File: src/rtl/herloa_pkg.sv
// Shared definitions for the HERLOA approximate adder pipeline:
// mode encoding, minimum approximate width and a saturating accumulate helper.
package herloa_pkg;

    localparam logic MODE_APPROX      = 1'b0;
    localparam logic MODE_EXACT       = 1'b1;
    localparam int   HERLOA_MIN_INACC = 4;

    // Adds inc to acc and clamps the result at max; callers narrow to counter width.
    function automatic logic [63:0] sat_add(
        input logic [63:0] acc,
        input logic [63:0] inc,
        input logic [63:0] max
    );
        logic [64:0] sum;
        sum = {1'b0, acc} + {1'b0, inc};
        if (sum > {1'b0, max}) begin
            return max;
        end else begin
            return sum[63:0];
        end
    endfunction

endpackage

File: src/rtl/herloa_lower.sv
// Combinational HERLOA lower part: K approximate sum bits plus the carry
// handed to the exact upper adder.
module herloa_lower #(
    parameter int K = 12
) (
    input  logic [K-1:0] i_a,
    input  logic [K-1:0] i_b,
    output logic [K-1:0] o_sum,
    output logic         o_cin
);

    logic w_n1;
    logic w_n2;
    logic w_n3;

    // Top four bits follow the HERLOA rules; everything below them is forced high.
    always_comb begin
        w_n1  = i_a[K-1] ^ i_b[K-1];
        w_n2  = i_a[K-2] & i_b[K-2];
        w_n3  = w_n1 & w_n2;
        o_sum = {K{1'b1}};
        o_sum[K-4] = w_n3 | i_a[K-4] | i_b[K-4];
        o_sum[K-3] = w_n3 | i_a[K-3] | i_b[K-3];
        o_sum[K-2] = (i_a[K-2] | i_b[K-2]) & ~(~w_n1 & w_n2);
        o_sum[K-1] = w_n1 | w_n2;
    end

    assign o_cin = i_a[K-1] & i_b[K-1];

    // Operand bits below K-4 never influence the approximation.
    if (K > 4) begin : g_low_ignored
        logic w_unused;
        assign w_unused = ^{i_a[K-5:0], i_b[K-5:0]};
    end

endmodule

File: src/rtl/herloa_adder_pipe.sv
// Two-stage HERLOA approximate adder with per-beat exact/approximate select and
// valid/ready handshake. Error statistics are built only with HERLOA_ERRSTAT_EN.
module herloa_adder_pipe
    import herloa_pkg::*;
#(
    parameter int WIDTH = 15,
    parameter int INACC = 12,
    parameter int CNT_W = 16
) (
    input  logic             clk,
    input  logic             rst_n,
    input  logic             in_valid,
    output logic             in_ready,
    input  logic [WIDTH-1:0] in_a,
    input  logic [WIDTH-1:0] in_b,
    input  logic             in_exact,
    output logic             out_valid,
    input  logic             out_ready,
    output logic [WIDTH:0]   out_sum,
    input  logic             stat_clr,
    output logic [CNT_W-1:0] err_cnt,
    output logic [CNT_W-1:0] err_mag
);

    localparam int K = INACC;
    localparam int U = WIDTH - INACC;

    if (INACC < HERLOA_MIN_INACC || INACC > WIDTH - 1) begin : g_bad_inacc
        $error("herloa_adder_pipe: INACC=%0d outside [4, WIDTH-1]", INACC);
    end

    logic [K-1:0] w_lo_apx;
    logic         w_cin_apx;
    logic [K:0]   w_lo_ex_full;
    logic [K-1:0] w_lo_sel;
    logic         w_cin_sel;
    logic         w_s1_load;
    logic         w_s2_load;
    logic [U:0]   w_up;
    logic [WIDTH:0] w_sum;

    logic             r_s1v;
    logic [K-1:0]     r_s1_lo;
    logic             r_s1_cin;
    logic [U-1:0]     r_s1_ua;
    logic [U-1:0]     r_s1_ub;
    logic             r_s2v;
    logic [WIDTH:0]   r_out_sum;

    herloa_lower #(.K(K)) u_lower (
        .i_a   (in_a[K-1:0]),
        .i_b   (in_b[K-1:0]),
        .o_sum (w_lo_apx),
        .o_cin (w_cin_apx)
    );

    assign w_lo_ex_full = {1'b0, in_a[K-1:0]} + {1'b0, in_b[K-1:0]};

    // Exact beats take the true lower sum and its carry; the upper add is shared.
    always_comb begin
        if (in_exact == MODE_EXACT) begin
            w_lo_sel  = w_lo_ex_full[K-1:0];
            w_cin_sel = w_lo_ex_full[K];
        end else begin
            w_lo_sel  = w_lo_apx;
            w_cin_sel = w_cin_apx;
        end
    end

    assign w_s2_load = ~r_s2v | out_ready;
    assign w_s1_load = ~r_s1v | w_s2_load;
    assign in_ready  = w_s1_load;
    assign out_valid = r_s2v;
    assign out_sum   = r_out_sum;

    assign w_up  = {1'b0, r_s1_ua} + {1'b0, r_s1_ub} + {{U{1'b0}}, r_s1_cin};
    assign w_sum = {w_up, r_s1_lo};

`ifdef HERLOA_ERRSTAT_EN
    localparam logic [63:0] CNT_MAX = (64'd1 << CNT_W) - 64'd1;

    logic             r_s1_mode;
    logic [K-1:0]     r_s1_lo_ex;
    logic             r_s1_cin_ex;
    logic             r_s2_mode;
    logic [WIDTH:0]   r_s2_diff;
    logic [CNT_W-1:0] r_err_cnt;
    logic [CNT_W-1:0] r_err_mag;
    logic [U:0]       w_up_ex;
    logic [WIDTH:0]   w_sum_ex;
    logic [WIDTH:0]   w_diff;
    logic [CNT_W-1:0] w_cnt_next;
    logic [CNT_W-1:0] w_mag_next;
    logic             w_count;

    assign w_up_ex  = {1'b0, r_s1_ua} + {1'b0, r_s1_ub} + {{U{1'b0}}, r_s1_cin_ex};
    assign w_sum_ex = {w_up_ex, r_s1_lo_ex};

    // Absolute distance between the delivered result and the true sum.
    always_comb begin
        if (w_sum >= w_sum_ex) begin
            w_diff = w_sum - w_sum_ex;
        end else begin
            w_diff = w_sum_ex - w_sum;
        end
        w_cnt_next = CNT_W'(sat_add(64'(r_err_cnt), 64'd1, CNT_MAX));
        w_mag_next = CNT_W'(sat_add(64'(r_err_mag), 64'(r_s2_diff), CNT_MAX));
    end

    assign w_count = r_s2v & out_ready & (r_s2_mode == MODE_APPROX) & (r_s2_diff != {(WIDTH+1){1'b0}});

    // Stage-1 side data needed only to reconstruct the exact sum.
    always_ff @(posedge clk or negedge rst_n) begin
        if (!rst_n) begin
            r_s1_mode   <= MODE_APPROX;
            r_s1_lo_ex  <= {K{1'b0}};
            r_s1_cin_ex <= 1'b0;
        end else if (w_s1_load && in_valid) begin
            r_s1_mode   <= in_exact;
            r_s1_lo_ex  <= w_lo_ex_full[K-1:0];
            r_s1_cin_ex <= w_lo_ex_full[K];
        end
    end

    // Stage-2 side data travelling with each result.
    always_ff @(posedge clk or negedge rst_n) begin
        if (!rst_n) begin
            r_s2_mode <= MODE_APPROX;
            r_s2_diff <= {(WIDTH+1){1'b0}};
        end else if (w_s2_load && r_s1v) begin
            r_s2_mode <= r_s1_mode;
            r_s2_diff <= w_diff;
        end
    end

    // Statistics counters; a clear wins over a same-cycle delivery.
    always_ff @(posedge clk or negedge rst_n) begin
        if (!rst_n) begin
            r_err_cnt <= {CNT_W{1'b0}};
            r_err_mag <= {CNT_W{1'b0}};
        end else if (stat_clr) begin
            r_err_cnt <= {CNT_W{1'b0}};
            r_err_mag <= {CNT_W{1'b0}};
        end else if (w_count) begin
            r_err_cnt <= w_cnt_next;
            r_err_mag <= w_mag_next;
        end
    end

    assign err_cnt = r_err_cnt;
    assign err_mag = r_err_mag;
`else
    logic w_unused;
    assign w_unused = stat_clr;
    assign err_cnt  = {CNT_W{1'b0}};
    assign err_mag  = {CNT_W{1'b0}};
`endif

    // Stage 1: lower result bits, carry and upper operands.
    always_ff @(posedge clk or negedge rst_n) begin
        if (!rst_n) begin
            r_s1v    <= 1'b0;
            r_s1_lo  <= {K{1'b0}};
            r_s1_cin <= 1'b0;
            r_s1_ua  <= {U{1'b0}};
            r_s1_ub  <= {U{1'b0}};
        end else if (w_s1_load) begin
            r_s1v <= in_valid;
            if (in_valid) begin
                r_s1_lo  <= w_lo_sel;
                r_s1_cin <= w_cin_sel;
                r_s1_ua  <= in_a[WIDTH-1:K];
                r_s1_ub  <= in_b[WIDTH-1:K];
            end
        end
    end

    // Stage 2: upper add and the registered result, held while stalled.
    always_ff @(posedge clk or negedge rst_n) begin
        if (!rst_n) begin
            r_s2v     <= 1'b0;
            r_out_sum <= {(WIDTH+1){1'b0}};
        end else if (w_s2_load) begin
            r_s2v <= r_s1v;
            if (r_s1v) begin
                r_out_sum <= w_sum;
            end
        end
    end

endmodule

File: config.mk
export PLATFORM = asap7
export DESIGN_NAME = herloa_adder_pipe
export DESIGN_NICKNAME = d
export VERILOG_FILES = /design/src/rtl/herloa_pkg.sv /design/src/rtl/herloa_lower.sv /design/src/rtl/herloa_adder_pipe.sv
export SDC_FILE = /design/constraint.sdc
export NUM_CORES = 1
export LEC_CHECK = 0
export BUFFER_PORTS_ARGS = -buffer_cell BUFx2_ASAP7_75t_R
export CELL_PAD_IN_SITES_DETAIL_PLACEMENT = 0
export CELL_PAD_IN_SITES_GLOBAL_PLACEMENT = 1
export CORE_MARGIN = 1.5
export CORE_UTILIZATION = 44
export CORNER = TC
export DETAILED_ROUTE_END_ITERATION = 12
export PLACE_DENSITY = 0.93
export SKIP_LAST_GASP = 1
export SYNTH_ARGS = -nofsm -noshare
export SYNTH_HDL_FRONTEND = slang
export SYNTH_SLANG_ARGS = --single-unit
File: constraint.sdc
# times in ps, capacitances in fF
create_clock -name clk -period 515 [get_ports clk]
set_clock_uncertainty 10 [all_clocks]
set_input_delay 0 -clock clk [delete_from_list [all_inputs] [get_ports clk]]
set_output_delay 0 -clock clk [all_outputs]
set_load 0.5 [all_outputs]
==> results.sh, run 1 <==
export IMPL_cts_buffers_inserted=5
export IMPL_vias_per_cell=5.49
export IMPL_p_comb_share_pct=40.7
export IMPL_core_area_um2=80.4
export IMPL_endpoint="r_s1_lo[9]"
export IMPL_io_pins=86
export IMPL_critical_path_startpoint_type="register"
export IMPL_global_route_usage_total_pct=5.74
export IMPL_drc_errors=0
export IMPL_hp_class="in -> reg"
export IMPL_syn_area_per_cell_um2=0.136
export IMPL_cts_tree="done"
export IMPL_synth_area_top_cells="DFFASRHQNx1, BUFx2, OA21x2"
export IMPL_detailedPlacementHpwl_um=527
export IMPL_synth_async_reset_ratio_pct=100
export IMPL_initial_core_util_pct=44.7
export IMPL_synth_cells_most_frequent="BUFx2, INVx1, DFFASRHQNx1, OA21x2, NAND2x1"
export IMPL_cp_arrival_ps=377
export IMPL_globalRouteOverflowTotal=0
export IMPL_detailed_router_s_first_iteration_violation_count=36
export IMPL_place_port_buffers=52
export IMPL_crit_path_end_kind="register"
export IMPL_synth_ff_type="DFFASRHQNx1"
export IMPL_fp_dieW_um=12.0
export IMPL_synth_sequential_area_ratio_pct=39.0
export IMPL_layout_worst_path_cycle_share_pct=65.4
export IMPL_antenna_violating_nets_post_route=0
export IMPL_synth_cell_types=35
export IMPL_dieHeight_um=12.0
export IMPL_post_cts_resized_instances=0
export IMPL_clkLatencyLatePin_ps=52
export IMPL_synth_area_um2=36.0
export IMPL_netSwitchingFraction_pct=31.9
export IMPL_post_drt_wl_per_cell_um=1.42
export IMPL_synth_warnings=1
export IMPL_final_layout_size_suffix_gt1_share_pct=45.1
export IMPL_cts_post_setup_buffers_inserted=0
export IMPL_p_sw_uw=81.6
export IMPL_place_gp_congestion=0.505
export IMPL_drv_slew=0
export IMPL_post_synth_top_area_cell="DFFASRHQNx1"
export IMPL_antenna_diode_count=0
export IMPL_internal_power_uw=174
export IMPL_die_area_um2=145
export IMPL_synthesized_instance_count=265
export IMPL_synthMostInstantiatedCell="BUFx2"
export IMPL_pwr_density_cell_nw_per_um2=5490
export IMPL_worst_path_max_fanout=18
export IMPL_finalSetupViolations=0
export IMPL_ir_worst_vdd_mv=1.32
export IMPL_min_period_ps=337
export IMPL_root_buffer="BUFx2"
export IMPL_timing_rr_end="r_s1_lo[9]"
export IMPL_max_cap_viol_count=0
export IMPL_max_slew_margin_rel_pct=23.2
export IMPL_synth_ff_latch_count=37
export IMPL_clk_pin_slew_ps=32
export IMPL_fin_tns_setup_ps=0
export IMPL_drtPass1Iterations=3
export IMPL_max_freq_ghz=2.97
export IMPL_grt_pass1_wl_mm=1.13
export IMPL_rr_startpoint="r_s1v"
export IMPL_num_vias=2615
export IMPL_worst_slew_pin_transition_ps=246
export IMPL_power_clock_fraction_pct=17.3
export IMPL_cts_num_sinks=37
export IMPL_htree_num_levels=2
export IMPL_startpoint="r_s1v"
export IMPL_via_count_of_the_first_global_routing_pass=2568
export IMPL_yosys_top_cell_area_share_pct=39.0
export IMPL_fin_nets=450
export IMPL_outcome="finished, final reports clean"
export IMPL_reg2reg_setup_slack_ps=178
export IMPL_wirelength_um=674
export IMPL_holdWs_ps=1.35
export IMPL_cp_data_required_time_ps=555
export IMPL_reg2regPathDepth=6
export IMPL_rsz_0062_raised_after_global_routing="false"
export IMPL_cts_hold_buf=56
export IMPL_crit_type="reg -> reg"
export IMPL_placement_rows=33
export IMPL_power_share_sequential_pct=42.1
export IMPL_finalHoldViolCount=0
export IMPL_grt_start_max_net_pins=38
export IMPL_ctsLongestPathBuffers=2
export IMPL_cellLeakagePower_uw=0.0301
export IMPL_flow_area_growth_from_synthesis_pct=29.6
## cells by family (layout without fill, tap and decap cells)
family                   Yosys count  in the layout  share of synthesized area (%)
buffers and inverters             78            156                           12.8
AO/OA/AOI/OAI                     58             58                           19.2
AND/OR/NAND/NOR                   57             57                           14.2
flip-flops                        37             37                           39.0
XOR/XNOR                          19             19                           8.64
adder cells (fa/ha/maj)           14             14                           5.96
other                              2             69                          0.243
## sequential cells by signal (all words and copies together), names as in the netlist
register / count
r_s1_lo: 12
r_s1_ua: 3
r_s1v: 1
out_sum: 16
out_valid: 1
r_s1_cin: 1
r_s1_ub: 3
## placed cells by master, fill, tap and decap left out, types with 9 or more instances in the layout
| master | synthesis | routed |
|---|---|---|
| NAND2x1 | 20 | 20 |
| AND3x1 | 9 | 9 |
| BUFx2 | 39 | 116 |
| OA21x2 | 21 | 21 |
| MAJx2 | 9 | 9 |
| DFFASRHQNx1 | 37 | 37 |
| TIELOx1 | 1 | 32 |
| AO21x1 | 12 | 12 |
| INVx1 | 38 | 38 |
| TIEHIx1 | 1 | 37 |
| AND2x2 | 15 | 15 |
## layout make-up
cell class / count / area (um^2)
clock buffer: 7 / 0.612
fill: 466 / 33.8
multi-input combinational: 148 / 17.2
inverter: 38 / 1.66
sequential: 37 / 14.0
tie: 69 / 3.02
timing repair buffer: 111 / 8.11
tap: 66 / 1.92
## per-stage QoR
step	instance area [um^2]	util (%)	worst slack [ps]	total power (uW)	cells
after global routing	46.6	58.0	166	266	476
after floorplan	38.9	-	252	183	332
after detailed placement	41.8	52.0	194	204	411
after global placement	41.8	52.0	197	203	411
final	46.6	58.0	178	256	476
after CTS	46.5	57.8	180	256	474
## worst min path at each step
stage | slack (ps) | end | from | cells after the start
after global placement | 7 | out_valid | out_ready | 2
after global routing | 0.5 | r_s1_ub[1] | in_b[13] | 5
after detailed placement | 8 | out_valid | out_ready | 2
after CTS | 0.7 | r_s1_ua[1] | in_a[13] | 5
after floorplan | -31 | out_sum[0] | rst_n | 0
final | 1 | r_s1_ub[1] | in_b[13] | 5
## power by group through the flow
stage          clock, uW  sequential [uW]  combinational (uW)
2_1_floorplan          0              109                73.8
3_3_place_gp           0              110                93.3
3_5_place_dp           0              110                94.2
4_1_cts             44.3              108                 104
5_1_grt             47.0              109                 111
6_report            44.2              108                 104
## routing by layer
metal / wire [um] / vias to the layer above / GRT usage [%]
M1: - / 1034 / -
M2: 244 / 1384 / 11.3
M3: 324 / 140 / 11.8
M4: 54 / 57 / 2.03
M5: 51 / 0 / 2.95
M6: 0 / 0 / 0
M7: 0 / - / 0
## worst max-delay path, stage by stage, from the launching register on
cell and delay (ps):
DFFASRHQNx1 83, OR3x1 65, NAND2x1 53, BUFx3 52, AO22x1 37, AOI211x1 10, BUFx2 22
Note: power is estimated with default switching activity, not from simulation.
==> run 2: changes to the inputs <==
Settings changed: CORE_UTILIZATION 44 to 41, PLACE_DENSITY 0.93 to 0.88.
Clock period 515 ps to 310 ps, I/O delays scaled along.
==> run 2 against run 1 <==
  * Setup slack worse by 160 ps
  * Count of clock-buffer cells in the layout unchanged
  * Largest power group unchanged
  * Global-route usage down 0.079 points
  * Wire length up 2.2%
  * Final cell count up 2.3%
  * Register-to-register slack worse by 160 ps
  * Critical endpoint is now r_s1_lo[10]
  * Power up 68%
  * Design area up 1.7%
  * Largest cell class unchanged
==> results.sh, run 2 (same netlist as run 1, synthesis figures left out) <==
export IMPL_initial_core_util_pct=41.9
export IMPL_via_count_of_the_first_global_routing_pass=2613
export IMPL_layout_worst_path_cycle_share_pct=94.6
export IMPL_clkLatencyLatePin_ps=52
export IMPL_finalSetupViolations=0
export IMPL_reg2regPathDepth=6
export IMPL_drv_slew=0
export IMPL_hp_class="in -> reg"
export IMPL_grt_pass1_wl_mm=1.15
export IMPL_detail_route_wirelength_m2_um=241
export IMPL_crit_path_end_kind="register"
export IMPL_fp_dieW_um=12.4
export IMPL_max_cap_viol_count=0
export IMPL_finalHoldViolCount=0
export IMPL_critical_path_startpoint_type="register"
export IMPL_rr_startpoint="out_valid"
export IMPL_cts_tree="done"
export IMPL_core_area_um2=85.8
export IMPL_ctsLongestPathBuffers=2
export IMPL_htree_num_levels=2
export IMPL_worst_slew_pin_transition_ps=173
export IMPL_commonest_non_fill_non_tap_cell_in_the_layout="BUFx2"
export IMPL_largest_reg_flops=16
export IMPL_grt_start_max_net_pins=38
export IMPL_max_freq_ghz=3.41
export IMPL_final_critical_path_setup_slack_ps=16.6
export IMPL_place_gp_congestion=0.494
export IMPL_num_vias=2654
export IMPL_antenna_violating_nets_post_route=0
export IMPL_cts_num_sinks=37
export IMPL_max_slew_margin_rel_pct=45.8
export IMPL_dieHeight_um=12.4
export IMPL_worst_path_max_fanout=13
export IMPL_highest_layer="M5"
export IMPL_reg2reg_setup_slack_ps=17
export IMPL_detailed_routed_wire_length_on_m3_um=335
export IMPL_drtPass1Iterations=3
export IMPL_detailedPlacementHpwl_um=540
export IMPL_io_pins=86
export IMPL_drc_errors=0
export IMPL_timing_hold_worst_start="in_valid"
export IMPL_cts_buffers_inserted=5
export IMPL_detailed_router_s_first_iteration_violation_count=81
export IMPL_place_port_buffers=52
export IMPL_rsz_0062_raised_after_global_routing="false"
export IMPL_filler_cell_count=504
export IMPL_final_layout_size_suffix_gt1_share_pct=46.3
export IMPL_post_drt_wl_per_cell_um=1.41
export IMPL_die_area_um2=153
export IMPL_global_route_usage_total_pct=5.66
export IMPL_root_buffer="BUFx2"
export IMPL_hold_depth=5
export IMPL_outcome="finished, final reports clean"
export IMPL_cp_data_required_time_ps=339
export IMPL_min_period_ps=293
export IMPL_antenna_diode_count=0
export IMPL_globalRouteOverflowTotal=0
export IMPL_cts_post_setup_buffers_inserted=0
export IMPL_place_worst_setup_slack_ps=33.8
export IMPL_fin_tns_setup_ps=0
export IMPL_fin_nets=459
export IMPL_detailroute_wirelength_m4_um=63
export IMPL_flow_area_growth_from_synthesis_pct=31.8
export IMPL_cp_arrival_ps=323
export IMPL_clk_pin_slew_ps=31
export IMPL_reg_area_um2=14.0
export IMPL_post_cts_resized_instances=0
export IMPL_placement_rows=34
export IMPL_crit_type="reg -> reg"
export IMPL_wirelength_um=689
export IMPL_pwr_density_cell_nw_per_um2=9080
export IMPL_holdPathEnd="r_s1v"
export IMPL_vias_per_cell=5.45
export IMPL_cellLeakagePower_uw=0.0309
export IMPL_timing_rr_end="r_s1_lo[10]"
export IMPL_multi_input_combinational_cell_area_um2=17.2
export IMPL_ir_worst_vdd_mv=2.28
export IMPL_final_cell_mix="BUFx2, INVx1, DFFASRHQNx1, TIEHIx1, TIELOx1"
[run 2: changes by cell type in the layout (fill, tap and decap cells not counted), sizes merged]
cell,before,now
BUF,118,127
[run 2: critical path, stage by stage, from the launching register on]
cell and delay [ps]:
DFFASRHQNx1 79, OR3x1 46, NAND2x1 33, BUFx3 43
AO32x1 34, AO21x1 17, BUFx2 18
[run 2: per-stage QoR]
step,utilization [%],instance area (um^2),power (uW),hold WS [ps],instances
after CTS,55.2,47.4,432,0.723,487
after global placement,49.2,42.2,339,7.20,417
after global routing,55.2,47.4,448,1.94,487
after detailed placement,49.2,42.2,341,7.42,417
after floorplan,-,38.9,304,-31.2,332
final,55.2,47.4,430,2.57,487
[run 2: worst max path at each step]
stage / startpoint / endpoint / cells past startpoint
6_report: out_valid / r_s1_lo[10] / 6
5_1_grt: out_valid / r_s1_lo[10] / 6
4_1_cts: out_valid / r_s1_lo[10] / 6
3_5_place_dp: r_s1_cin / out_sum[14] / 8
3_3_place_gp: r_s1_cin / out_sum[14] / 8
2_1_floorplan: r_s1_cin / out_sum[14] / 8
[run 2: routing by layer]
metal,GRT usage (%),vias up
M7,0,-
M6,0,0
M5,2.56,0
M4,1.81,53
M3,11.7,140
M2,11.7,1408
M1,-,1053
[run 2: layout make-up]
cell class | count | area share [%]
timing repair buffer | 120 | 18.6
multi-input combinational | 148 | 36.4
clock buffer | 7 | 1.29
sequential | 37 | 29.6
tie | 69 | 6.37
tap | 68 | 4.19
inverter | 38 | 3.51
[run 2: report_power, final]
part | total, uW | switching, uW | internal [uW]
clock network | 73.6 | 43.2 | 30.4
registers | 178 | 12.7 | 166
logic | 178 | 81.5 | 96.7
[run 2: timing repair]
action                                 in CTS  in global routing
hold buffers                               63                  0
setup endpoints to repair                   0                  0
endpoints found under the hold margin      59                  0
==> run 3: changes to the inputs <==
Settings changed: CORE_UTILIZATION 41 to 42, CTS_BUF_LIST set to BUFx4_ASAP7_75t_R BUFx8_ASAP7_75t_R, PLACE_DENSITY 0.88 to 0.9.
Clock period 310 ps to 321 ps, I/O delays scaled along.
==> run 3 against run 2 <==
  * Global-route usage hardly changed
  * Sequential share of layout area is 0.59 points higher
  * Combinational power is 7% lower
  * First-iteration DRC count is 73% lower
  * Via count is 3.9% lower
  * Non-clock buffer count is 11 lower
  * Wire length is 1.0% lower
  * Power is 4.8% lower
  * Count of clock-buffer cells in the layout is 2 lower
  * Largest cell class unchanged
==> results.sh, run 3 (same netlist as run 1, synthesis figures left out) <==
export IMPL_detailedPlacementHpwl_um=536
export IMPL_initial_core_util_pct=43.7
export IMPL_grt_m3_usage_pct=11.5
export IMPL_min_period_ps=289
export IMPL_drc_errors=0
export IMPL_root_buffer="BUFx4"
export IMPL_worst_path_max_fanout=9
export IMPL_max_freq_ghz=3.46
export IMPL_p_comb_share_pct=40.5
export IMPL_finalPower_uw=410
export IMPL_max_cap_viol_count=0
export IMPL_fin_nets=448
export IMPL_drtPass1Iterations=2
export IMPL_global_route_usage_total_pct=5.68
export IMPL_io_pins=86
export IMPL_drv_slew=0
export IMPL_place_gp_congestion=0.505
export IMPL_cp_arrival_ps=319
export IMPL_cellLeakagePower_uw=0.0300
export IMPL_globalRouteOverflowTotal=0
export IMPL_grt_start_max_net_pins=38
export IMPL_clk_pin_slew_ps=20
export IMPL_flow_area_growth_from_synthesis_pct=29.2
export IMPL_netSwitchingFraction_pct=32.0
export IMPL_wirelength_um=682
export IMPL_layout_worst_path_cycle_share_pct=89.9
export IMPL_ir_worst_vdd_mv=2.36
export IMPL_fp_dieW_um=12.3
export IMPL_cp_data_required_time_ps=351
export IMPL_worst_slew_pin_transition_ps=155
export IMPL_power_clock_fraction_pct=17.3
export IMPL_via_count_of_the_first_global_routing_pass=2574
export IMPL_crit_type="reg -> reg"
export IMPL_clkLatencyLatePin_ps=54
export IMPL_grt_util_m2_pct=11.4
export IMPL_dieHeight_um=12.3
export IMPL_finish_instance_area_um2=46.5
export IMPL_max_slew_margin_rel_pct=51.7
export IMPL_holdWs_ps=0.720
export IMPL_htree_num_levels=2
export IMPL_largest_reg_flops=16
export IMPL_finalSetupViolations=0
export IMPL_finalHoldViolCount=0
export IMPL_antenna_diode_count=0
export IMPL_grt_busiest_layer="M3"
export IMPL_core_area_um2=82.3
export IMPL_num_vias=2551
export IMPL_post_dp_cell_area_um2=42.0
export IMPL_place_port_buffers=52
export IMPL_rr_startpoint="r_s1v"
export IMPL_timing_critical_path_slowest_stage_cell="DFFASRHQNx1"
export IMPL_p_sw_uw=131
export IMPL_cts_post_setup_buffers_inserted=0
export IMPL_hp_class="in -> reg"
export IMPL_place_worst_setup_slack_ps=43.5
export IMPL_post_cts_resized_instances=0
export IMPL_placement_rows=33
export IMPL_startpoint="r_s1v"
export IMPL_final_critical_path_setup_slack_ps=32.4
export IMPL_detailed_router_s_first_iteration_violation_count=22
export IMPL_commonest_non_fill_non_tap_cell_in_the_layout="BUFx2"
export IMPL_crit_path_end_kind="register"
export IMPL_die_area_um2=150
export IMPL_post_drt_wl_per_cell_um=1.44
export IMPL_ctsLongestPathBuffers=2
export IMPL_vias_per_cell=5.39
export IMPL_cts_num_sinks=37
export IMPL_critical_path_startpoint_type="register"
export IMPL_final_layout_size_suffix_gt1_share_pct=44.7
export IMPL_outcome="finished, final reports clean"
export IMPL_path_cells="OR3x1 > NAND2x1 > NOR2x1 > OA211x2 > AOI211x1 > BUFx2"
export IMPL_final_cell_mix="BUFx2, INVx1, DFFASRHQNx1, TIEHIx1, TIELOx1"
export IMPL_internal_power_uw=279
export IMPL_grt_use_m4_pct=2.07
export IMPL_grt_pass1_wl_mm=1.13
export IMPL_cts_tree="done"
export IMPL_timing_hold_worst_start="in_b[7]"
export IMPL_fin_tns_setup_ps=0
export IMPL_pwr_density_cell_nw_per_um2=8820
export IMPL_antenna_violating_nets_post_route=0
export IMPL_power_share_sequential_pct=42.2
export IMPL_rsz_0062_raised_after_global_routing="false"
export IMPL_cts_buffers_inserted=5
export IMPL_critPathMaxStageDelay_ps=78
## run 3: changes by cell type in the layout (fill, tap and decap cells not counted), sizes merged
cell,change
BUF,-13
INV,+1
## run 3: per-layer routing
| metal | vias up | routed length, um |
|---|---|---|
| M5 | 0 | 51 |
| M2 | 1324 | 245 |
| M1 | 1030 | - |
| M7 | - | 0 |
| M6 | 0 | 0 |
| M3 | 145 | 324 |
| M4 | 52 | 61 |
## run 3: layout make-up
class	instances	area, um^2
tie	69	3.02
fill	471	35.8
multi-input combinational	148	17.2
inverter	38	1.66
clock inverter	1	0.0583
timing repair buffer	109	8.00
tap	66	1.92
sequential	37	14.0
clock buffer	5	0.510
## run 3: metrics by stage
step	util, %	instances
2_1_floorplan	-	332
3_3_place_gp	51.1	414
3_5_place_dp	51.1	414
4_1_cts	56.5	473
5_1_grt	56.5	473
6_report	56.5	473
## run 3: repair_timing
action	in CTS	in global routing
hold buffers	53	0
endpoints found under the hold margin	58	0
setup endpoints to repair	0	0
## run 3: path summary, 6_finish.rpt
kind | slack [ps] | endpoint | depth (start not counted)
worst min register to register | 49 | r_s1_lo[6] | 1
worst max-delay path | 32 | r_s1_cin | 6
worst min-delay path | 0.7 | r_s1_lo[9] | 5
max in group asynchronous | 260 | out_valid | 4
min in group asynchronous | 8 | out_sum[0] | 4
worst max register to register | 32 | r_s1_cin | 6
## run 3: power groups by stage
stage / clock network [uW] / registers [uW] / logic [uW]
6_report: 70.8 / 173 / 166
5_1_grt: 74.6 / 175 / 177
4_1_cts: 71.1 / 173 / 167
3_5_place_dp: 0 / 177 / 152
3_3_place_gp: 0 / 176 / 151
2_1_floorplan: 0 / 175 / 118
## run 3: critical path, delay by kind of cell (launching register included)
kind | cells | cell delay [ps]
flip-flops | 1 | 78
AO/OA/AOI/OAI | 2 | 55
AND/OR/NAND/NOR | 3 | 108
buffers and inverters | 1 | 22
